## src/rtl/uart_host_ctrl_pkg.sv

```systemverilog
// Shared types and constants for the UART host controller.
//   state_t   : controller FSM states
//   byte_t    : 8-bit data byte
//   ERR_*     : bit positions inside the 3-bit sticky error vector
package uart_host_ctrl_pkg;

  typedef enum logic [1:0] {
    ST_IDLE    = 2'd0,
    ST_WRITE   = 2'd1,
    ST_HOLDOFF = 2'd2,
    ST_READ    = 2'd3
  } state_t;

  typedef logic [7:0] byte_t;

  localparam int ERR_PAR = 0;
  localparam int ERR_FRM = 1;
  localparam int ERR_OVF = 2;

endpackage

```

## src/rtl/uart_host_ctrl_if.sv

```systemverilog
// Bundle of every non-clock signal of the UART host controller.
//   req0_*/req1_*   : two TX requester streams (valid/data in, ready out)
//   rx_*            : received-byte stream to the consumer (valid/data out, ready in)
//   uart_*          : parallel bus and status flags of the UART core
//   err_*, ovf_count, last_src : status/diagnostic outputs
// Modport master is the controller side; slave is the surrounding system.
interface uart_host_ctrl_if;
  import uart_host_ctrl_pkg::*;

  logic  req0_valid;
  byte_t req0_data;
  logic  req0_ready;
  logic  req1_valid;
  byte_t req1_data;
  logic  req1_ready;

  logic  rx_valid;
  byte_t rx_data;
  logic  rx_ready;

  logic  uart_csn;
  logic  uart_wen;
  logic  uart_oen;
  byte_t uart_data_in;
  byte_t uart_data_out;
  logic  uart_txrdy;
  logic  uart_rxrdy;
  logic  uart_parity_err;
  logic  uart_framing_err;
  logic  uart_overflow;

  logic [2:0] err_sticky;
  logic       err_clr;
  byte_t      ovf_count;
  logic       last_src;

  modport master (
    input  req0_valid, req0_data, req1_valid, req1_data, rx_ready,
           uart_data_out, uart_txrdy, uart_rxrdy,
           uart_parity_err, uart_framing_err, uart_overflow, err_clr,
    output req0_ready, req1_ready, rx_valid, rx_data,
           uart_csn, uart_wen, uart_oen, uart_data_in,
           err_sticky, ovf_count, last_src
  );

  modport slave (
    output req0_valid, req0_data, req1_valid, req1_data, rx_ready,
           uart_data_out, uart_txrdy, uart_rxrdy,
           uart_parity_err, uart_framing_err, uart_overflow, err_clr,
    input  req0_ready, req1_ready, rx_valid, rx_data,
           uart_csn, uart_wen, uart_oen, uart_data_in,
           err_sticky, ovf_count, last_src
  );

endinterface

```

## src/rtl/uart_rr_arb2.sv

```systemverilog
// Two-input round-robin arbiter with a last-grant register.
//   clk, rst   : clock, asynchronous active-high reset
//   i_req      : request vector {req1, req0}
//   i_take     : the current grant is consumed this cycle (updates last grant)
//   o_gnt      : one-hot grant (zero when no request)
//   o_gnt_idx  : index of the granted requester
//   o_last     : index of the most recently consumed grant (resets to 1)
module uart_rr_arb2 (
  input  logic       clk,
  input  logic       rst,
  input  logic [1:0] i_req,
  input  logic       i_take,
  output logic [1:0] o_gnt,
  output logic       o_gnt_idx,
  output logic       o_last
);

  logic r_last;

  // On contention favour the requester that did not win last time;
  // a sole requester is always granted.
  always_comb begin
    o_gnt_idx = (i_req == 2'b11) ? ~r_last : i_req[1];
    o_gnt     = (i_req == 2'b00) ? 2'b00 : (o_gnt_idx ? 2'b10 : 2'b01);
  end

  // NOTE: state registers use non-blocking assignments so every flop samples
  // the pre-edge values regardless of process evaluation order.
  always_ff @(posedge clk or posedge rst) begin
    if (rst)         r_last <= 1'b1;
    else if (i_take) r_last <= o_gnt_idx;
  end

  assign o_last = r_last;

endmodule

```

## src/rtl/uart_host_ctrl.sv

```systemverilog
// Host-side controller for a parallel-bus UART core.
//   CLK, RESET : clock, asynchronous active-high reset
//   bus        : uart_host_ctrl_if.master -- two TX requester streams,
//                RX consumer stream, UART strobes/data/flags, sticky error
//                flags, overflow event counter and last granted requester.
// Arbitrates the two requesters onto single-cycle UART writes followed by a
// TXRDY holdoff window, and moves received bytes into a 1-entry buffer with
// multi-cycle reads. Reads take priority over writes when idle.
module uart_host_ctrl
  import uart_host_ctrl_pkg::*;
#(
  parameter int RD_CYCLES  = 2,
  parameter int TX_HOLDOFF = 3
) (
  input  logic             CLK,
  input  logic             RESET,
  uart_host_ctrl_if.master bus
);

  state_t     r_state, w_next;
  logic [2:0] r_cnt, w_cnt_next;
  byte_t      r_data_in;
  logic       r_rx_full;
  byte_t      r_rx_data;
  logic [2:0] r_err;
  logic [2:0] w_err_set;
  byte_t      r_ovf_cnt;
  logic       r_ovf_d;

  logic       w_rd_sel, w_wr_sel, w_rd_last;
  logic [1:0] w_req, w_gnt;
  logic       w_gnt_idx, w_last;

  assign w_req = {bus.req1_valid, bus.req0_valid};

  uart_rr_arb2 u_arb (
    .clk       (CLK),
    .rst       (RESET),
    .i_req     (w_req),
    .i_take    (w_wr_sel),
    .o_gnt     (w_gnt),
    .o_gnt_idx (w_gnt_idx),
    .o_last    (w_last)
  );

  // One shared down-counter: holdoff length in HOLDOFF, remaining strobe
  // cycles in READ. It is always zero in IDLE.
  always_comb begin
    // NOTE: every signal gets a default before the case so no path leaves it
    // unassigned, which would otherwise infer a latch.
    w_next     = r_state;
    w_cnt_next = r_cnt;
    w_rd_sel   = 1'b0;
    w_wr_sel   = 1'b0;
    unique case (r_state)
      ST_IDLE: begin
        if (bus.uart_rxrdy && !r_rx_full) begin
          w_rd_sel   = 1'b1;
          w_next     = ST_READ;
          w_cnt_next = 3'(RD_CYCLES);
        end else if (bus.uart_txrdy && r_cnt == 3'd0 && |w_req) begin
          w_wr_sel = 1'b1;
          w_next   = ST_WRITE;
        end
      end
      ST_WRITE: begin
        w_next     = ST_HOLDOFF;
        w_cnt_next = 3'(TX_HOLDOFF);
      end
      ST_HOLDOFF, ST_READ: begin
        if (r_cnt != 3'd0) w_cnt_next = r_cnt - 3'd1;
        if (r_cnt <= 3'd1) w_next = ST_IDLE;
      end
      default: w_next = ST_IDLE;
    endcase
  end

  assign w_rd_last = (r_state == ST_READ) && (r_cnt == 3'd1);

  always_ff @(posedge CLK or posedge RESET) begin
    if (RESET) begin
      r_state   <= ST_IDLE;
      r_cnt     <= 3'd0;
      r_data_in <= '0;
    end else begin
      r_state <= w_next;
      r_cnt   <= w_cnt_next;
      if (w_wr_sel) r_data_in <= w_gnt_idx ? bus.req1_data : bus.req0_data;
    end
  end

  // A new read only starts with the buffer empty, so fill and drain never
  // coincide; fill is written last anyway.
  always_ff @(posedge CLK or posedge RESET) begin
    if (RESET) begin
      r_rx_full <= 1'b0;
      r_rx_data <= '0;
    end else begin
      if (r_rx_full && bus.rx_ready) r_rx_full <= 1'b0;
      if (w_rd_last) begin
        r_rx_full <= 1'b1;
        r_rx_data <= bus.uart_data_out;
      end
    end
  end

  always_comb begin
    w_err_set          = '0;
    w_err_set[ERR_PAR] = bus.uart_parity_err;
    w_err_set[ERR_FRM] = bus.uart_framing_err;
    w_err_set[ERR_OVF] = bus.uart_overflow;
  end

  // Set wins over clear: the clear is applied first, then new flags OR in.
  always_ff @(posedge CLK or posedge RESET) begin
    if (RESET) begin
      r_err     <= '0;
      r_ovf_cnt <= '0;
      r_ovf_d   <= 1'b0;
    end else begin
      r_err   <= (bus.err_clr ? 3'b000 : r_err) | w_err_set;
      r_ovf_d <= bus.uart_overflow;
      if (bus.uart_overflow && !r_ovf_d && r_ovf_cnt != 8'hFF)
        r_ovf_cnt <= r_ovf_cnt + 8'd1;
    end
  end

  // Strobes decode straight from the state register, so an asynchronous
  // reset releases them immediately.
  assign bus.uart_csn     = !(r_state == ST_WRITE || r_state == ST_READ);
  assign bus.uart_wen     = (r_state != ST_WRITE);
  assign bus.uart_oen     = (r_state != ST_READ);
  assign bus.uart_data_in = r_data_in;

  // Ready is combinational in the selecting IDLE cycle; the byte moves then.
  assign bus.req0_ready = w_wr_sel && w_gnt[0] && !RESET;
  assign bus.req1_ready = w_wr_sel && w_gnt[1] && !RESET;

  assign bus.rx_valid   = r_rx_full;
  assign bus.rx_data    = r_rx_data;
  assign bus.err_sticky = r_err;
  assign bus.ovf_count  = r_ovf_cnt;
  assign bus.last_src   = w_last;

endmodule
```

## src/flat_wrapper.sv

```systemverilog
// flat-port wrapper written by rule: the top's interface ports become plain ports
module uart_host_ctrl_flat import uart_host_ctrl_pkg::*;
#(
  parameter int RD_CYCLES  = 2,
  parameter int TX_HOLDOFF = 3
)
  (CLK, RESET, bus_req0_valid, bus_req0_data, bus_req1_valid, bus_req1_data, bus_rx_ready, bus_uart_data_out, bus_uart_txrdy, bus_uart_rxrdy, bus_uart_parity_err, bus_uart_framing_err, bus_uart_overflow, bus_err_clr, bus_req0_ready, bus_req1_ready, bus_rx_valid, bus_rx_data, bus_uart_csn, bus_uart_wen, bus_uart_oen, bus_uart_data_in, bus_err_sticky, bus_ovf_count, bus_last_src);
  uart_host_ctrl_if bus_i ();
  input  logic CLK;
  input  logic RESET;
  input wire logic [$bits(bus_i.req0_valid)-1:0] bus_req0_valid;
  input wire logic [$bits(bus_i.req0_data)-1:0] bus_req0_data;
  input wire logic [$bits(bus_i.req1_valid)-1:0] bus_req1_valid;
  input wire logic [$bits(bus_i.req1_data)-1:0] bus_req1_data;
  input wire logic [$bits(bus_i.rx_ready)-1:0] bus_rx_ready;
  input wire logic [$bits(bus_i.uart_data_out)-1:0] bus_uart_data_out;
  input wire logic [$bits(bus_i.uart_txrdy)-1:0] bus_uart_txrdy;
  input wire logic [$bits(bus_i.uart_rxrdy)-1:0] bus_uart_rxrdy;
  input wire logic [$bits(bus_i.uart_parity_err)-1:0] bus_uart_parity_err;
  input wire logic [$bits(bus_i.uart_framing_err)-1:0] bus_uart_framing_err;
  input wire logic [$bits(bus_i.uart_overflow)-1:0] bus_uart_overflow;
  input wire logic [$bits(bus_i.err_clr)-1:0] bus_err_clr;
  output wire logic [$bits(bus_i.req0_ready)-1:0] bus_req0_ready;
  output wire logic [$bits(bus_i.req1_ready)-1:0] bus_req1_ready;
  output wire logic [$bits(bus_i.rx_valid)-1:0] bus_rx_valid;
  output wire logic [$bits(bus_i.rx_data)-1:0] bus_rx_data;
  output wire logic [$bits(bus_i.uart_csn)-1:0] bus_uart_csn;
  output wire logic [$bits(bus_i.uart_wen)-1:0] bus_uart_wen;
  output wire logic [$bits(bus_i.uart_oen)-1:0] bus_uart_oen;
  output wire logic [$bits(bus_i.uart_data_in)-1:0] bus_uart_data_in;
  output wire logic [$bits(bus_i.err_sticky)-1:0] bus_err_sticky;
  output wire logic [$bits(bus_i.ovf_count)-1:0] bus_ovf_count;
  output wire logic [$bits(bus_i.last_src)-1:0] bus_last_src;
  assign bus_i.req0_valid = bus_req0_valid;
  assign bus_i.req0_data = bus_req0_data;
  assign bus_i.req1_valid = bus_req1_valid;
  assign bus_i.req1_data = bus_req1_data;
  assign bus_i.rx_ready = bus_rx_ready;
  assign bus_i.uart_data_out = bus_uart_data_out;
  assign bus_i.uart_txrdy = bus_uart_txrdy;
  assign bus_i.uart_rxrdy = bus_uart_rxrdy;
  assign bus_i.uart_parity_err = bus_uart_parity_err;
  assign bus_i.uart_framing_err = bus_uart_framing_err;
  assign bus_i.uart_overflow = bus_uart_overflow;
  assign bus_i.err_clr = bus_err_clr;
  assign bus_req0_ready = bus_i.req0_ready;
  assign bus_req1_ready = bus_i.req1_ready;
  assign bus_rx_valid = bus_i.rx_valid;
  assign bus_rx_data = bus_i.rx_data;
  assign bus_uart_csn = bus_i.uart_csn;
  assign bus_uart_wen = bus_i.uart_wen;
  assign bus_uart_oen = bus_i.uart_oen;
  assign bus_uart_data_in = bus_i.uart_data_in;
  assign bus_err_sticky = bus_i.err_sticky;
  assign bus_ovf_count = bus_i.ovf_count;
  assign bus_last_src = bus_i.last_src;
  uart_host_ctrl #(.RD_CYCLES(RD_CYCLES), .TX_HOLDOFF(TX_HOLDOFF)) u_core (.CLK(CLK), .RESET(RESET), .bus(bus_i));
endmodule
```

## config.mk

```make
export PLATFORM = asap7
export DESIGN_NAME = uart_host_ctrl_flat
export DESIGN_NICKNAME = d
export VERILOG_FILES = /design/src/rtl/uart_host_ctrl_pkg.sv /design/src/rtl/uart_host_ctrl_if.sv /design/src/rtl/uart_rr_arb2.sv /design/src/rtl/uart_host_ctrl.sv /design/src/flat_wrapper.sv
export SDC_FILE = /design/constraint.sdc
export NUM_CORES = 1
export LEC_CHECK = 0
export BUFFER_PORTS_ARGS = -buffer_cell BUFx2_ASAP7_75t_R
export CAP_MARGIN = 40
export CORE_MARGIN = 1.2
export CORE_UTILIZATION = 35
export CORNER = BC
export DETAILED_ROUTE_END_ITERATION = 10
export PLACE_DENSITY = 0.7
export SYNTH_ARGS = -nofsm -noshare
export SYNTH_HDL_FRONTEND = slang
export SYNTH_SLANG_ARGS = --single-unit
```

## constraint.sdc

```tcl
# times in ps, capacitances in fF
create_clock -name CLK -period 220 [get_ports CLK]
set_clock_uncertainty 10 [all_clocks]
set_input_delay 11 -clock CLK [delete_from_list [all_inputs] [get_ports CLK]]
set_output_delay 11 -clock CLK [all_outputs]
set_load 10 [all_outputs]
```

## asap7_excerpts/config.mk

```make
# Excerpt of asap7/config.mk
# The design's config.mk overrides what is set with ?=.
export DONT_USE_CELLS          = *x1p*_ASAP7* *xp*_ASAP7*
export DONT_USE_CELLS          += SDF* ICG*
export MIN_ROUTING_LAYER       ?= M2
export MIN_CLK_ROUTING_LAYER   ?= M4
export MAX_ROUTING_LAYER       ?= M7
```

## asap7_excerpts/tech.lef

```lef
# Excerpt of asap7/lef/asap7_tech_1x_201209.lef
LAYER M2
  TYPE ROUTING ;
  DIRECTION HORIZONTAL ;
  WIDTH 0.018 ;
  PITCH 0.045 0.036 ;
END M2
LAYER M3
  TYPE ROUTING ;
  DIRECTION VERTICAL ;
  PITCH 0.036 ;
  WIDTH 0.018 ;
END M3
LAYER M4
  TYPE ROUTING ;
  DIRECTION HORIZONTAL ;
  PITCH 0.048 ;
  WIDTH 0.024 ;
END M4
LAYER M5
  TYPE ROUTING ;
  DIRECTION VERTICAL ;
  PITCH 0.048 ;
  WIDTH 0.024 ;
END M5
LAYER M6
  TYPE ROUTING ;
  DIRECTION HORIZONTAL ;
  PITCH 0.064 ;
  WIDTH 0.032 ;
END M6
LAYER M7
  TYPE ROUTING ;
  DIRECTION VERTICAL ;
  PITCH 0.064 ;
  WIDTH 0.032 ;
  TYPE ROUTING ;
  DIRECTION VERTICAL ;
END M7
# Excerpt of asap7/lef/asap7sc7p5t_28_R_1x_220121a.lef
SITE asap7sc7p5t
  CLASS CORE ;
  SIZE 0.054 BY 0.270 ;
END asap7sc7p5t
```

## asap7_excerpts/setRC.tcl

```tcl
# Excerpt of asap7/setRC.tcl
# kohm/um and fF/um, for estimates until the routed wires are extracted.
set_layer_rc -layer M2 -resistance 4.62311E-02 -capacitance 1.84542E-01
set_layer_rc -layer M3 -resistance 3.63251E-02 -capacitance 1.53955E-01
set_layer_rc -layer M4 -resistance 2.03083E-02 -capacitance 1.89434E-01
set_layer_rc -layer M5 -resistance 1.93005E-02 -capacitance 1.71593E-01
set_layer_rc -layer M6 -resistance 1.18619E-02 -capacitance 1.76146E-01
set_layer_rc -layer M7 -resistance 1.25311E-02 -capacitance 1.47030E-01
set_wire_rc -signal -resistance 3.23151E-02 -capacitance 1.73323E-01
set_wire_rc -clock -resistance 5.13971E-02 -capacitance 1.44549E-01
```

## asap7_excerpts/cells.lib

```liberty
/* Excerpt of the cell library that the flow read, with its values unchanged. It holds, for a
   selection of cell families, the type with the most total area after synthesis (run 1). Some cells
   of the worst setup path after synthesis (run 1) are included. Some of that path's arcs have their
   delay table, in full. The other tables are samples, cut to their first index points. Units and
   nominal conditions, the same in each file, are given once. Other cells, attributes and tables are
   omitted. */
/* asap7/lib/NLDM/asap7sc7p5t_AO_RVT_FF_nldm_211120.lib.gz */
library (asap7sc7p5t_AO_RVT_FF_nldm_211120) {
  delay_model : table_lookup;
  capacitive_load_unit (1,ff);
  leakage_power_unit : "1pW";
  time_unit : "1ps";
  voltage_unit : "1V";
  input_threshold_pct_fall : 50;
  input_threshold_pct_rise : 50;
  nom_temperature : 0;
  nom_voltage : 0.77;
  output_threshold_pct_fall : 50;
  output_threshold_pct_rise : 50;
  slew_lower_threshold_pct_fall : 10;
  slew_lower_threshold_pct_rise : 10;
  slew_upper_threshold_pct_fall : 90;
  slew_upper_threshold_pct_rise : 90;
  operating_conditions (PVT_0P77V_0C) {
    process : 1;
    temperature : 0;
    voltage : 0.77;
  }
  cell (AOI211x1_ASAP7_75t_R) {
    area : 0.17496;
    leakage_power () {
      value : 49.4074;
    }
    pin (Y) {
      direction : output;
      function : "(!A1 * !B * !C) + (!A2 * !B * !C)";
      max_capacitance : 46.08;
    }
    pin (A1) {
      direction : input;
      capacitance : 0.91577;
      rise_capacitance : 0.9071;
      fall_capacitance : 0.91577;
    }
    pin (A2) {
      direction : input;
      capacitance : 0.997;
      rise_capacitance : 0.981187;
      fall_capacitance : 0.997;
    }
    pin (B) {
      direction : input;
      capacitance : 0.975073;
      rise_capacitance : 0.958762;
      fall_capacitance : 0.975073;
    }
    pin (C) {
      direction : input;
      capacitance : 1.05968;
      rise_capacitance : 1.05968;
      fall_capacitance : 1.05803;
    }
  }
}
/* asap7/lib/NLDM/asap7sc7p5t_INVBUF_RVT_FF_nldm_220122.lib.gz */
library (asap7sc7p5t_INVBUF_RVT_FF_nldm_211120) {
  lu_table_template (delay_template_7x7_x1) {
    variable_1 : input_net_transition;
    variable_2 : total_output_net_capacitance;
  }
  cell (BUFx6f_ASAP7_75t_R) {
    area : 0.1458;
    pin (Y) {
      direction : output;
      function : "A";
      max_capacitance : 184.32;
      timing () {
        related_pin : "A";
        timing_sense : positive_unate;
        timing_type : combinational;
        cell_fall (delay_template_7x7_x1) {
          index_1 ("5, 10, 20, 40, 80, 160, 320");
          index_2 ("2.88, 5.76, 11.52, 23.04, 46.08, 92.16, 184.32");
          values ( \
            "11.6621, 13.293, 16.0337, 20.8956, 30.1405, 48.369, 84.7359", \
            "13.3651, 14.9841, 17.745, 22.5971, 31.841, 50.0699, 86.4332", \
            "16.4406, 18.0847, 20.795, 25.6444, 34.9128, 53.1437, 89.5148", \
            "20.8547, 22.59, 25.426, 30.38, 39.6808, 57.9089, 94.2168", \
            "27.0463, 28.9333, 31.9833, 37.1106, 46.4456, 64.7215, 101.006", \
            "35.7222, 37.8226, 41.1084, 46.4533, 55.8543, 74.0139, 110.301", \
            "48.2373, 50.5824, 54.2681, 60.1279, 69.7688, 87.9994, 124.265" \
          );
        }
      }
    }
    pin (A) {
      direction : input;
      capacitance : 1.33316;
      rise_capacitance : 1.33316;
      fall_capacitance : 1.32962;
    }
  }
  cell (INVx1_ASAP7_75t_R) {
    area : 0.04374;
    leakage_power () {
      value : 32.6162;
    }
    pin (Y) {
      direction : output;
      function : "!A";
      max_capacitance : 46.08;
    }
    pin (A) {
      direction : input;
      capacitance : 0.683716;
      rise_capacitance : 0.683678;
      fall_capacitance : 0.683716;
    }
  }
}
/* asap7/lib/NLDM/asap7sc7p5t_SIMPLE_RVT_FF_nldm_211120.lib.gz */
library (asap7sc7p5t_SIMPLE_RVT_FF_nldm_250407) {
  lu_table_template (delay_template_7x7) {
    variable_1 : input_net_transition;
    variable_2 : total_output_net_capacitance;
  }
  cell (NAND2x1_ASAP7_75t_R) {
    area : 0.08748;
    cell_leakage_power : 73.0228;
    leakage_power () {
      value : 73.0228;
    }
    pin (Y) {
      direction : output;
      function : "(!A) + (!B)";
      max_capacitance : 46.08;
    }
    pin (A) {
      direction : input;
      capacitance : 1.07898;
      rise_capacitance : 1.07898;
      fall_capacitance : 1.04531;
    }
    pin (B) {
      direction : input;
      capacitance : 1.08055;
      rise_capacitance : 1.07894;
      fall_capacitance : 1.08055;
    }
  }
  cell (OR5x1_ASAP7_75t_R) {
    area : 0.11664;
    pin (Y) {
      direction : output;
      function : "(A) + (B) + (C) + (D) + (E)";
      max_capacitance : 46.08;
      timing () {
        related_pin : "B";
        timing_sense : positive_unate;
        timing_type : combinational;
        cell_fall (delay_template_7x7) {
          index_1 ("5, 10, 20, 40, 80, 160, 320");
          index_2 ("0.72, 1.44, 2.88, 5.76, 11.52, 23.04, 46.08");
          values ( \
            "27.619, 30.7983, 35.9428, 44.4365, 59.1657, 86.4458, 139.865", \
            "28.5754, 31.7457, 36.8997, 45.3924, 60.125, 87.4072, 140.828", \
            "30.6456, 33.8186, 38.9584, 47.469, 62.2066, 89.4968, 142.914", \
            "34.6986, 37.9151, 43.0967, 51.6327, 66.4131, 93.7311, 147.138", \
            "40.9411, 44.2135, 49.5397, 58.2588, 73.3213, 100.796, 154.209", \
            "51.028, 54.4637, 59.9284, 68.7626, 83.8118, 111.597, 165.28", \
            "67.393, 71.1619, 77.0051, 86.16, 101.471, 129.184, 182.915" \
          );
        }
      }
    }
    pin (A) {
      direction : input;
      capacitance : 0.56734;
      rise_capacitance : 0.56734;
      fall_capacitance : 0.565436;
    }
    pin (B) {
      direction : input;
      capacitance : 0.522478;
      rise_capacitance : 0.511084;
      fall_capacitance : 0.522478;
    }
    pin (C) {
      direction : input;
      capacitance : 0.520474;
      rise_capacitance : 0.508527;
      fall_capacitance : 0.520474;
    }
    pin (D) {
      direction : input;
      capacitance : 0.52088;
      rise_capacitance : 0.508005;
      fall_capacitance : 0.52088;
    }
    pin (E) {
      direction : input;
      capacitance : 0.561649;
      rise_capacitance : 0.547954;
      fall_capacitance : 0.561649;
    }
  }
}
/* asap7/lib/NLDM/asap7sc7p5t_SEQ_RVT_FF_nldm_220123.lib */
library (asap7sc7p5t_SEQ_RVT_FF_nldm_220123) {
  lu_table_template (delay_template_7x7) {
    variable_1 : input_net_transition;
    variable_2 : total_output_net_capacitance;
  }
  power_lut_template (passive_power_template_7x1) {
    variable_1 : input_transition_time;
  }
  cell (DFFASRHQNx1_ASAP7_75t_R) {
    area : 0.37908;
    leakage_power () {
      value : 190.671;
    }
    pin (QN) {
      direction : output;
      function : "IQN";
      max_capacitance : 46.08;
      timing () {
        related_pin : "CLK";
        timing_sense : non_unate;
        timing_type : rising_edge;
        cell_rise (delay_template_7x7) {
          index_1 ("5, 10, 20, 40, 80, 160, 320");
          index_2 ("0.72, 1.44, 2.88, 5.76, 11.52, 23.04, 46.08");
          values ( \
            "36.9439, 40.4758, 46.3054, 55.9834, 72.4464, 103.23, 163.707", \
            "38.459, 42.001, 47.8334, 57.5094, 74.0094, 104.727, 165.441", \
            "41.1668, 44.7092, 50.5411, 60.2201, 76.7139, 107.432, 168.159", \
            "45.1073, 48.6359, 54.4694, 64.1477, 80.6348, 111.372, 172.001", \
            "50.24, 53.786, 59.6159, 69.2883, 85.7843, 116.456, 177.253", \
            "56.9003, 60.432, 66.263, 75.9417, 92.3965, 123.158, 183.723", \
            "64.9872, 68.507, 74.3301, 83.9773, 100.474, 131.281, 191.669" \
          );
        }
      }
    }
    pin (CLK) {
      direction : input;
      capacitance : 0.503152;
      rise_capacitance : 0.503152;
      fall_capacitance : 0.502958;
      internal_power () {
        when : "(!D * !RESETN * !SETN * !QN)";
        rise_power (passive_power_template_7x1) {
          index_1 ("5, 10, 20");
          values ( \
            "0.3345, 0.32966, 0.324972" \
          );
        }
      }
    }
    pin (D) {
      direction : input;
      capacitance : 0.623429;
      rise_capacitance : 0.623429;
      fall_capacitance : 0.620511;
    }
    pin (RESETN) {
      direction : input;
      capacitance : 0.802909;
      rise_capacitance : 0.802909;
      fall_capacitance : 0.800303;
    }
    pin (SETN) {
      direction : input;
      capacitance : 1.16446;
      rise_capacitance : 1.16211;
      fall_capacitance : 1.16446;
    }
    ff (IQN,IQNN) {
      clear : "!SETN";
      clocked_on : "CLK";
      next_state : "!D";
      preset : "!RESETN";
    }
  }
}
```

-- Yosys cells after proc, flatten, opt, wreduce, memory -nomap -nowiden
Cells that the tools add are included.
- reduce and logical (&&, ||, !) cells: 25
- multiplexer cells: 17
- shift operators: 0
- add/sub/neg operators: 2
- multipliers: 0
- magnitude comparators: 1
- divide/modulo/power cells: 0
- equal/unequal tests: 12
- bitwise logic cells: 2
- operators with widths (kind ; count):
    logical AND 1 bit ; 11
    two-way mux 2 bit ; 5
    two-way mux 3 bit ; 3
    case mux 3 bit (3 select lines) ; 1
    adder 8 x 1 -> 8 bit, second input constant ; 1
    two-way mux 8 bit ; 1
    != test 2 x 1 -> 1 bit, second input constant ; 4
    != test 8 bit, second input constant ; 1
    equality test 2 bit, second input constant ; 3
    two-way mux 1 bit ; 6
    case mux 2 bit (3 select lines) ; 1
    logical NOT 1 bit ; 4
    logical NOT 2 bit ; 2
    AND reduction 2 bit ; 2
    OR reduction 2 bit ; 2
    equality test 3 x 1 -> 1 bit, second input constant ; 1
    <= comparator 3 x 1 -> 1 bit, second input constant ; 1
    logical NOT 3 bit ; 1
    != test 3 x 1 -> 1 bit, second input constant ; 1
    OR 3 bit ; 1
    nonzero test 3 bit ; 1
    subtractor 3 x 1 -> 3 bit, second input constant ; 1
    equality test 2 x 1 -> 1 bit, second input constant ; 1
    != test 2 bit, second input constant ; 1
    3 further kinds ; 3
- memories kept: 0
- flip-flop bits (word level): 35
- ROM bits: 0
- bits of input ports: 35
- output and inout port bits: 34
- word-level logic and storage cells: 68
- bits in latches: 0
- bits in writable memories: 0

-- Depth between registers and ports, before layout
Gate-level depths: netlist (run 1).
- depth in word-level cells: 8
- depth in mapped cells: 7
- depth with buffers taken out: 4

-- Modules after synthesis
From an unflattened synthesis (run 1), not the netlist that was laid out.
- cells, all modules: 190
- area total of the unflattened synthesis: 26.696 um2
- by module, submodules not included (module ; cells each ; sequential area each (um2) ; area an instance (um2) ; instances):
    uart_host_ctrl ; 180 ; 12.889 ; 25.646 ; 1
    uart_rr_arb2 ; 10 ; 0.379 ; 1.050 ; 1

-- Least setup slack after synthesis (run 1)
Ideal clock, no wire load.
- kind: flip-flop to output port
- start point: register u_core.r_state[0]
- end point: output bus_req1_ready
- stages on the path, launching flop included: 6
- required time: 199.0 ps
- path buffers: 1
- setup slack: -2.7 ps
- data arrival time: 201.7 ps
- cell sequence: DFFASRHQNx1 > NAND2x1 > OR5x1 > BUFx6f > OR3x1 > INVx1
- cells in the longest elaborated chain, start to end: 4
- RTL lines (element ; line ; source):
    from (decl) ; uart_host_ctrl.sv:20 ; state_t r_state, w_next;
    from (signal assigned) ; uart_host_ctrl.sv:86 ; r_state <= w_next;
    logical NOT 2 bit ; uart_host_ctrl.sv:55 ; unique case (r_state)
    two-way mux 1 bit ; uart_host_ctrl.sv:55 ;
    logical AND 1 bit (2 in series) ; uart_host_ctrl.sv:137 ; assign bus.req1_ready = w_wr_sel && w_gnt[1] && !RESET;
    to (decl) ; flat_wrapper.sv:24 ; output wire logic [$bits(bus_i.req1_ready)-1:0] bus_req1_ready;
Every way passes these cells.

-- Worst setup path in the final report (run 1)
- start point: register u_core.r_cnt[1]
- end point: output bus_req1_ready
- cells in the longest elaborated chain, start to end: 8
- RTL lines (element ; line ; source):
    from (decl) ; uart_host_ctrl.sv:21 ; logic [2:0] r_cnt, w_cnt_next;
    from (signal assigned) ; uart_host_ctrl.sv:87 ; r_cnt <= w_cnt_next;
    logical NOT 3 bit ; uart_host_ctrl.sv:61 ; end else if (bus.uart_txrdy && r_cnt == 3'd0 && |w_req) begin
    logical AND 1 bit (2 in series) ; uart_host_ctrl.sv:61 ;
    two-way mux 1 bit ; uart_host_ctrl.sv:61 ;
    two-way mux 1 bit ; uart_host_ctrl.sv:57 ; if (bus.uart_rxrdy && !r_rx_full) begin
    two-way mux 1 bit ; uart_host_ctrl.sv:55 ;
    logical AND 1 bit (2 in series) ; uart_host_ctrl.sv:137 ;
Every way passes these cells.

-- Cells and area after synthesis (run 1), for the excerpt's cell types
- instances and area (cell ; count ; total area (um2)):
    DFFASRHQNx1 ; 35 ; 13.268
    INVx1 ; 36 ; 1.575
    AOI211x1 ; 8 ; 1.400
    NAND2x1 ; 15 ; 1.312
    BUFx6f ; 4 ; 0.583
    OR5x1 ; 2 ; 0.233
    types not in the excerpt (22) ; 77 ; 8.340
    total ; 177 ; 26.711

-- Worst setup path after synthesis (run 1), arc by arc
Ideal clock, no wire load.
- kind: flip-flop to output port
- clock arrival at the launching flip-flop: 0.0 ps
- arcs (cell ; arc ; transitions ; slew at the input (ps) ; fanout ; load (fF) ; arc delay (ps) ; output arrival (ps)):
    DFFASRHQNx1 ; CLK to QN ; rise to rise ; 0.0 ; 6 ; 14.73 ; 79.5 ; 79.5
    NAND2x1 ; A to Y ; rise to fall ; 94.6 ; 3 ; 2.33 ; 17.0 ; 96.5
    OR5x1 ; B to Y ; fall to fall ; 24.2 ; 1 ; 1.33 ; 34.2 ; 130.7
    BUFx6f ; A to Y ; fall to fall ; 14.8 ; 10 ; 11.71 ; 19.3 ; 150.0
    OR3x1 ; B to Y ; fall to fall ; 13.5 ; 1 ; 0.68 ; 20.9 ; 170.9
    INVx1 ; A to Y ; fall to rise ; 8.4 ; 1 ; 10.00 ; 30.8 ; 201.7
- data arrival time: 201.7 ps
- required time: 199.0 ps
- setup slack: -2.7 ps

==> results of run 1 <==
worst min path at each step:
stage	start	endpoint	cells past startpoint
2_1_floorplan	bus_uart_overflow	u_core.r_ovf_d$_DFF_PP0_	0
3_3_place_gp	bus_uart_overflow	u_core.r_ovf_d$_DFF_PP0_	1
3_5_place_dp	bus_uart_overflow	u_core.r_ovf_d$_DFF_PP0_	1
4_1_cts	bus_uart_txrdy	u_core.r_state[0]$_DFFE_PP0P_	5
5_1_grt	bus_uart_txrdy	u_core.r_state[0]$_DFFE_PP0P_	5
6_report	bus_uart_txrdy	u_core.r_state[0]$_DFFE_PP0P_	5
area by class of cell:
| cell class | instances | area [um^2] | share of cell area |
|---|---|---|---|
| clock inverters | 1 | 0.08748 | 0.002161 |
| well taps | 62 | 1.808 | 0.04465 |
| clock buffers | 7 | 0.7144 | 0.01764 |
| repair buffers | 147 | 10.88 | 0.2686 |
| flip-flops and latches | 35 | 13.27 | 0.3277 |
| multi-input cells | 96 | 10.61 | 0.2622 |
| tie cells | 35 | 1.531 | 0.03781 |
| inverters | 36 | 1.589 | 0.03925 |
placed cells by master (no fill, tap or decap), drive strengths merged, types with 6 or more instances in the layout:
cell type | netlist | routed
OAI21 | 6 | 6
INV | 36 | 37
AOI211 | 8 | 8
DFFASRHQN | 35 | 35
AO21 | 8 | 8
TIEHI | 1 | 35
OR3 | 8 | 8
OA21 | 10 | 10
BUF | 9 | 154
NAND2 | 16 | 16
AOI21 | 11 | 11
OA211 | 8 | 8
flip-flops by register name (all words and copies together) (netlist names):
| signal | cells |
|---|---|
| u_core.bus.err_sticky | 3 |
| u_core.bus.uart_data_in | 8 |
| u_core.u_arb.o_last | 1 |
| u_core.r_ovf_d | 1 |
| u_core.bus.rx_data | 8 |
| u_core.r_state | 2 |
| u_core.bus.rx_valid | 1 |
| u_core.bus.ovf_count | 8 |
| u_core.r_cnt | 3 |
metal layers:
layer  track usage  wire length (um)  share of wire  vias up
M5         0.03128                46          0.080        0
M6               0                 0              0        0
M4         0.02469                48          0.083       38
M7               0                 0              0        -
M1               -                 -              -      896
M3          0.1215               270           0.47      114
M2          0.1174               210           0.37     1182
worst max-delay path, stage by stage, from the launching register on:
cell and delay (ps):
DFFASRHQNx1 52, NAND2x2 11, OR5x1 35, OR3x1 24, INVx2 6, BUFx2 25
metrics by stage:
step | hold WS (ps) | setup WS, ps | util | instance area (um^2)
finish | 2.061 | 7.290 | 0.5599 | 40.49
global route | 1.358 | 0.8752 | 0.5599 | 40.49
CTS | 1.113 | 6.566 | 0.5599 | 40.49
detailed placement | 4.892 | 35.20 | 0.4766 | 34.47
global placement | 4.731 | 36.99 | 0.4766 | 34.47
floorplan | -8.972 | 7.344 | - | 28.21
kinds of logic (layout without fill, tap and decap cells):
logic type                count (synthesis)  in the layout  share of synthesized area
other                                     1             35                   0.001638
xor gates and xnor gates                  4              4                    0.02456
DFF                                      35             35                     0.4967
buffers and inverters                    45            191                     0.1043
AOI/OAI and AO/OA                        51             51                     0.2260
and+or+nand+nor                          41             41                     0.1468
where the power goes:
part	internal [mW]	switching, mW
Combinational	0.317	0.539
Clock	0.0743	0.0829
Sequential	0.374	0.0824
Total	0.765	0.704
timing repair:
item / in CTS / in global routing
endpoints found under the hold margin: 57 / 0
endpoints found under the setup margin: 2 / 0
hold buffers: 68 / 0
setup buffers: 3 / 0
==> flow_metrics.tcl, run 1 <==
set metrics [dict create \
    start_util 0.3694 \
    syn_area_per_cell_um2 0.1509 \
    synth_top_area_frac 0.4967 \
    end_kind "output port" \
    power_leakage_nw 19.81 \
    async_reset_ff_frac 1.000 \
    core_area_um2 72.32 \
    rows 31 \
    grt_pass1_wl_um 980 \
    first_iter_violations 29 \
    htree_levels 2 \
    port_buffers 68 \
    wl_per_cell_um 1.372 \
    rrSetupSlack_ps 16 \
    start_kind "flop" \
    layout-drive-gt1-share 0.5182 \
    die-area_um2 124.0 \
    crit_type "reg2out" \
    tritoncts "built" \
    fmax_ghz 4.701 \
    required_ps 199 \
    vias_per_cell 5.322 \
    drtAntennaViolNets 0 \
    synth_area_um2 26.71 \
    r2r_cells 7 \
    tns_ps 0 \
    hold_violations 0 \
    relSlewSlack 0.7579 \
    power_mw 1.469 \
    synth_ff_type "DFFASRHQNx1" \
    path_clk_slew_ps 24 \
    clockBufferDepth 2 \
    instances_no_fill 419 \
    grt_max_degree 36 \
    die_w_um 11.14 \
    area_growth_pct 51.58 \
    powerDensity_nw_per_um2 36290 \
    seq_area_frac_synth 0.4967 \
    synth_cells 177 \
    gp_congestion 0.5415 \
    grt_pass1_vias 2285 \
    timing.rr.end "u_core.bus.rx_data[7]$_DFFE_PP0P_" \
    ys_top_cells_by_area "DFFASRHQNx1 (50%), INVx1 (5.9%), AOI211x1 (5.2%)" \
    yosysMostFrequentCell "INVx1" \
    reg2reg_from "u_core.r_cnt[1]$_DFFE_PP0P_" \
    crit_fanout 3 \
    yosys_register_bits 35 \
    hold_path.class "in2reg" \
    setup_viol 0 \
    critPathLaunch "u_core.r_cnt[1]$_DFFE_PP0P_" \
    critical_path_arrival_ps 192 \
    routed_wl_um 575 \
    worst_pin_slew_ps 77.46 \
    yosysTopAreaCell "DFFASRHQNx1" \
    rsz0062_at_grt "false" \
    route.detailed.drc 0 \
    grt_remaining_overflow 0 \
    clk_latency_ps 38 \
    nets 391 \
    fill_cells 402 \
    die_height_um 11.14 \
    clockRootBuffer "BUFx2" \
    synth_common_cells "INVx1 (36), DFFASRHQNx1 (35), NAND2x1 (15)" \
    dr.pass1.iters 2 \
    drv_slew 0 \
    cts_resized 0 \
    crit_path_end "bus_req1_ready" \
    period_share 0.9669 \
    dp_hpwl_um 407.9 \
    status "complete, no violations" \
    io_pins 69 \
    synth_cell_types 28 \
    num_vias 2230 \
    ir_drop_v 0.006246 \
    cts.sinks 35 \
    dp.cells 340 \
    fin_crit_ps 212.7 \
    antennaDiodeCount 0 \
    max_cap_violations 0 \
    cts_buffers 5 \
    yosys_warnings 1 \
    grt_use_total 0.06023 \
]
Power figures use the tool's default switching activity.
==> run 2, diff against run 1 <==
--- a/config.mk
+++ b/config.mk
@@ -11,6 +11,7 @@
 export CORE_UTILIZATION = 35
 export CORNER = BC
 export DETAILED_ROUTE_END_ITERATION = 10
+export HOLD_SLACK_MARGIN = 10.0
 export PLACE_DENSITY = 0.7
 export SYNTH_ARGS = -nofsm -noshare
 export SYNTH_HDL_FRONTEND = slang
==> constraint.sdc (replaced) <==
# times in ps, capacitances in fF
create_clock -name CLK -period 250 [get_ports CLK]
set_clock_uncertainty 10 [all_clocks]
set_input_delay 12.5 -clock CLK [delete_from_list [all_inputs] [get_ports CLK]]
set_output_delay 12.5 -clock CLK [all_outputs]
set_load 10 [all_outputs]
==> run 2 against run 1 <==
Design area increased by 0.50%. Sequential cell count unchanged. Global-route usage decreased by 0.14 points. Critical path depth unchanged. Combinational power decreased by 16%. Non-clock buffer count increased by 4. Sequential power decreased by 6.6%. Die area unchanged. Critical path type unchanged. Total power decreased by 12%. Sequential share of layout area decreased by 0.16 points. Worst hold slack improved by 8.7 ps. Routed wire length increased by 1.2%.
==> flow_metrics.tcl, run 2 (synthesis results as in run 1) <==
set metrics [dict create \
    instances_no_fill 423 \
    crit_fanout 7 \
    htree_levels 2 \
    power_mw 1.291 \
    setup_viol 0 \
    num_vias 2235 \
    powerDensity_nw_per_um2 31720 \
    dp.cells 335 \
    layout-drive-gt1-share 0.5208 \
    start_kind "flop" \
    clockBufferDepth 2 \
    grt_max_degree 36 \
    drtAntennaViolNets 0 \
    dr.pass1.iters 2 \
    crit_type "reg2out" \
    gp_congestion 0.5445 \
    area_growth_pct 52.34 \
    die_height_um 11.14 \
    clockRootBuffer "BUFx2" \
    cts_resized 0 \
    start_util 0.3694 \
    wl_per_cell_um 1.376 \
    final_util 0.5627 \
    required_ps 228 \
    grt_use_total 0.05880 \
    grt_pass1_wl_um 948 \
    io_pins 69 \
    grt_pass1_vias 2132 \
    vias_per_cell 5.284 \
    die_w_um 11.14 \
    fin_crit_ps 229.5 \
    ir_drop_v 0.005611 \
    hold_violations 0 \
    tns_ps 0 \
    die-area_um2 124.0 \
    max_cap_violations 0 \
    cts.sinks 35 \
    hold_path.class "in2reg" \
    core_area_um2 72.32 \
    worst_pin_slew_ps 79.52 \
    end_kind "output port" \
    period_share 0.9181 \
    antennaDiodeCount 0 \
    postCtsSetupRepairBufs 0 \
    port_buffers 68 \
    routed_wl_um 582 \
    relSlewSlack 0.7515 \
    reg2reg_from "u_core.r_state[0]$_DFFE_PP0P_" \
    grt_remaining_overflow 0 \
    hold_start "bus_req1_data[3]" \
    route.detailed.drc 0 \
    power_leakage_nw 19.64 \
    cts_buffers 5 \
    clk_latency_ps 38 \
    critical_path_arrival_ps 207 \
    dp_hpwl_um 401.3 \
    first_iter_violations 63 \
    layout_commonest_cell "BUFx2" \
    status "complete, no violations" \
    path_clk_slew_ps 25 \
    fmax_ghz 4.357 \
    drv_slew 0 \
    final_cell_mix "BUFx2 (153), INVx1 (36), DFFASRHQNx1 (35), TIEHIx1 (35), NAND2x1 (15)" \
    rows 31 \
    nets 395 \
    rsz0062_at_grt "false" \
    tritoncts "built" \
    critPathLaunch "u_core.r_state[1]$_DFFE_PP0P_" \
]
run 2: changes by cell type in the layout (fill, tap and decap cells not counted):
cell,before,now
BUFx3,11,3
BUFx8,2,1
INVx4,1,0
INVx2,1,0
BUFx2,141,153
BUFx12,0,1
INVx1,35,36
INVx3,0,1
run 2: stage by stage:
stage               instance area (um^2)  hold slack (ps)  setup WS [ps]
finish                             40.69            10.74          20.47
global route                       40.69            10.21          10.72
CTS                                40.33            10.01          19.08
detailed placement                 34.02            7.300          58.88
global placement                   34.02            7.449          61.22
floorplan                          28.20           -7.472          25.84
run 2: timing repair:
action,in CTS,in global routing
setup endpoints to repair,0,0
endpoints found under the hold margin,62,5
hold buffers,75,5
run 2: worst paths after layout:
check / slack [ps] / depth (start not counted) / endpoint
setup / recovery: 20 / 5 / bus_req1_ready
hold / removal: 11 / 5 / u_core.bus.uart_data_in[3]$_DFFE_PP0P_
setup reg to reg: 31 / 7 / u_core.bus.uart_data_in[0]$_DFFE_PP0P_
hold reg to reg: 29 / 1 / u_core.bus.uart_data_in[3]$_DFFE_PP0P_
max in group asynchronous: 173 / 5 / u_core.u_arb.o_last$_DFFE_PP1P_
min in group asynchronous: 18 / 5 / u_core.bus.uart_data_in[5]$_DFFE_PP0P_
run 2: final cells by class:
class	count	area (um^2)
Clock buffer	7	0.7727
Clock inverter	1	0.07290
Fill cell	390	31.62
Inverter	36	1.575
Multi-Input combinational cell	96	10.61
Sequential cell	35	13.27
Tap cell	62	1.808
Tie cell	35	1.531
Timing Repair Buffer	151	11.05
run 2: routing by layer:
layer | GRT usage | vias to the layer above | wire, um
M7 | 0 | - | 0
M6 | 0 | 0 | 0
M5 | 0.02455 | 0 | 39
M4 | 0.02859 | 37 | 55
M3 | 0.1073 | 120 | 260
M2 | 0.1292 | 1175 | 227
M1 | - | 903 | -
run 2: report_power, final:
group / internal [mW] / switching (mW) / leakage [nW] / total [mW]
logic: 0.268 / 0.449 / 14.8 / 0.717
registers: 0.329 / 0.0972 / 4.19 / 0.426
clock network: 0.0741 / 0.0733 / 0.647 / 0.147
run 2: worst max-delay path, stage by stage (launching register included):
cell         delay, ps
DFFASRHQNx1         61
NAND2x1             17
OR5x1               36
OR3x1               22
INVx1                6
BUFx2               25
==> run 3, diff against run 2 <==
--- a/config.mk
+++ b/config.mk
@@ -5,14 +5,17 @@
 export SDC_FILE = /design/constraint.sdc
 export NUM_CORES = 1
 export LEC_CHECK = 0
+export ABC_AREA = 1
 export BUFFER_PORTS_ARGS = -buffer_cell BUFx2_ASAP7_75t_R
 export CAP_MARGIN = 40
+export CELL_PAD_IN_SITES_DETAIL_PLACEMENT = 1
+export CELL_PAD_IN_SITES_GLOBAL_PLACEMENT = 1
 export CORE_MARGIN = 1.2
 export CORE_UTILIZATION = 35
 export CORNER = BC
 export DETAILED_ROUTE_END_ITERATION = 10
 export HOLD_SLACK_MARGIN = 10.0
-export PLACE_DENSITY = 0.7
+export PLACE_DENSITY = 0.83
 export SYNTH_ARGS = -nofsm -noshare
 export SYNTH_HDL_FRONTEND = slang
 export SYNTH_SLANG_ARGS = --single-unit
==> run 3 against run 2 <==
Non-clock buffer count rose by 2. Sequential cell count did not move. Die area fell by 0.59%. First-iteration DRC count fell by 16%. Design area rose by 1.8%. Cell count rose by 4.5%. Fmax fell by 1.2%. Critical path depth rose by 1. Combinational power rose by 11%. Sequential power fell by 4%. Highest routed layer unchanged.
==> flow_metrics.tcl, run 3 <==
set metrics [dict create \
    status "complete, no violations" \
    die_height_um 11.10 \
    gp_congestion 0.5301 \
    core_area_um2 72.32 \
    cts.sinks 35 \
    antennaDiodeCount 0 \
    seqCellArea_um2 13.27 \
    nets 414 \
    first_iter_violations 53 \
    power_leakage_nw 20.26 \
    timing.rr.end "u_core.bus.rx_data[1]$_DFFE_PP0P_" \
    synth_cells 189 \
    path_buf_inv 2 \
    synth_top_area_frac 0.5006 \
    syn_area_per_cell_um2 0.1402 \
    synth_common_cells "INVx1 (40), AO21x1 (36), DFFASRHQNx1 (35)" \
    ys_top_cells_by_area "DFFASRHQNx1 (50%), AO21x1 (12%), NOR2x1 (6.9%)" \
    start_kind "flop" \
    pre_cts_slack_ps 43.34 \
    route.detailed.drc 0 \
    yosysTopAreaCell "DFFASRHQNx1" \
    drv_slew 0 \
    dpl_cell_area_um2 34.63 \
    yosys_register_bits 35 \
    final_cell_mix "BUFx2 (157), INVx1 (40), AO21x1 (36), DFFASRHQNx1 (35), TIEHIx1 (35)" \
    cp_top_family "flip-flops" \
    postCtsSetupRepairBufs 0 \
    grt_max_degree 24 \
    yosys_warnings 1 \
    power_mw 1.335 \
    critPathLaunch "u_core.r_state[0]$_DFFE_PP0P_" \
    cts_buffers 5 \
    critical_path_arrival_ps 210 \
    hold_path.class "in2reg" \
    period_share 0.9297 \
    area_growth_pct 56.22 \
    cp_cell_sequence "NAND2x1, AOI21x1, INVx1, NOR2x2, AND3x1, BUFx2" \
    synth_cell_types 25 \
    fmax_ghz 4.302 \
    required_ps 228 \
    path_clk_slew_ps 23 \
    htree_levels 2 \
    rows 31 \
    synth_area_um2 26.51 \
    layout-drive-gt1-share 0.4868 \
    multiInputGateArea_um2 11.04 \
    rrSetupSlack_ps 41 \
    wl_per_cell_um 1.581 \
    vias_per_cell 5.247 \
    hold_depth 5 \
    clk_latency_ps 37 \
    fin_crit_ps 232.4 \
    seq_area_frac_synth 0.5006 \
    grt_use_total 0.07421 \
    synth_ff_type "DFFASRHQNx1" \
    start_util 0.3665 \
    setup_viol 0 \
    tritoncts "built" \
    dp_hpwl_um 430.8 \
    hold_violations 0 \
    async_reset_ff_frac 1.000 \
    grt_pass1_wl_mm 1.165 \
    drtAntennaViolNets 0 \
    end_kind "output port" \
    grt_pass1_vias 2449 \
    hold_start "bus_req0_data[2]" \
    die_w_um 11.10 \
    routed_wl_um 699 \
    crit_slowest_cell "DFFASRHQNx1" \
    hold_end "u_core.bus.uart_data_in[2]$_DFFE_PP0P_" \
    crit_type "reg2out" \
    instances_no_fill 442 \
    layout_commonest_cell "BUFx2" \
    critPathMaxStageDelay_ps 54 \
    r2r_cells 5 \
    ir_drop_v 0.005106 \
    num_vias 2319 \
    clockBufferDepth 2 \
    clockRootBuffer "BUFx2" \
    relSlewSlack 0.6572 \
    stdcell_area_um2 41.41 \
    port_buffers 68 \
    reg2reg_from "u_core.r_state[0]$_DFFE_PP0P_" \
    grt_remaining_overflow 0 \
    tns_ps 0 \
    crit_fanout 9 \
    max_cap_violations 0 \
    powerDensity_nw_per_um2 32250 \
    io_pins 69 \
    dp.cells 352 \
    yosysMostFrequentCell "INVx1" \
    worst_slack_ps 17.57 \
    die-area_um2 123.3 \
    fill_cells 599 \
    rsz0062_at_grt "false" \
    worst_pin_slew_ps 109.7 \
    dr.pass1.iters 4 \
]
[run 3: per-stage QoR]
step | util | hold slack [ps]
floorplan | - | -7.472
global placement | 0.4788 | 5.517
detailed placement | 0.4788 | 5.617
CTS | 0.5708 | 10.19
global route | 0.5726 | 10.03
finish | 0.5726 | 11.23
[run 3: cells by family (layout without fill, tap and decap cells)]
logic type / count (synthesis) / in the layout / share of synthesized area
DFF: 35 / 35 / 0.5006
other: 1 / 35 / 0.001650
and+or+nand+nor: 52 / 52 / 0.1947
AOI/OAI and AO/OA: 49 / 49 / 0.1766
xor gates and xnor gates: 7 / 7 / 0.04290
buffers and inverters: 45 / 202 / 0.08361
[run 3: what timing repair did]
item | 4_1_cts | 5_1_grt
endpoints found under the setup margin | 0 | 2
endpoints found under the hold margin | 45 | 1
hold buffers | 81 | 1
resized for setup | 0 | 1
[run 3: final cells by class]
| type | count | area share |
|---|---|---|
| well taps | 62 | 0.04366 |
| flip-flops and latches | 35 | 0.3204 |
| repair buffers | 153 | 0.2704 |
| tie cells | 35 | 0.03697 |
| clock buffers | 8 | 0.01796 |
| inverters | 41 | 0.04401 |
| multi-input cells | 108 | 0.2666 |
[run 3: metal layers]
metal,wire (um),global-route usage,up-vias,share of wire
M3,373,0.1680,119,0.53
M4,53,0.03203,37,0.076
M2,237,0.1340,1243,0.34
M6,0,0,0,0
M5,34,0.02437,0,0.049
M1,-,-,920,-
M7,0,0,-,0
[run 3: worst max path at each step]
stage | endpoint | cells past startpoint
detailed placement | u_core.bus.uart_data_in[5]$_DFFE_PP0P_ | 7
global route | bus_req1_ready | 6
CTS | bus_req1_ready | 6
floorplan | bus_req1_ready | 6
global placement | u_core.bus.uart_data_in[2]$_DFFE_PP0P_ | 7
finish | bus_req0_ready | 6
[run 3: tightest hold or removal path, delay by kind of cell]
| family | cells | cell delay, ps |
|---|---|---|
| buffers and inverters | 2 | 22 |
| and+or+nand+nor | 1 | 13 |
| AOI/OAI and AO/OA | 2 | 26 |
[run 3: where the power goes]
group	internal, mW	leakage (nW)	total (mW)	switching, mW
clock network	0.0640	0.533	0.134	0.0698
registers	0.321	4.06	0.407	0.0859
logic	0.296	15.7	0.795	0.499
total	0.680	20.3	1.34	0.655
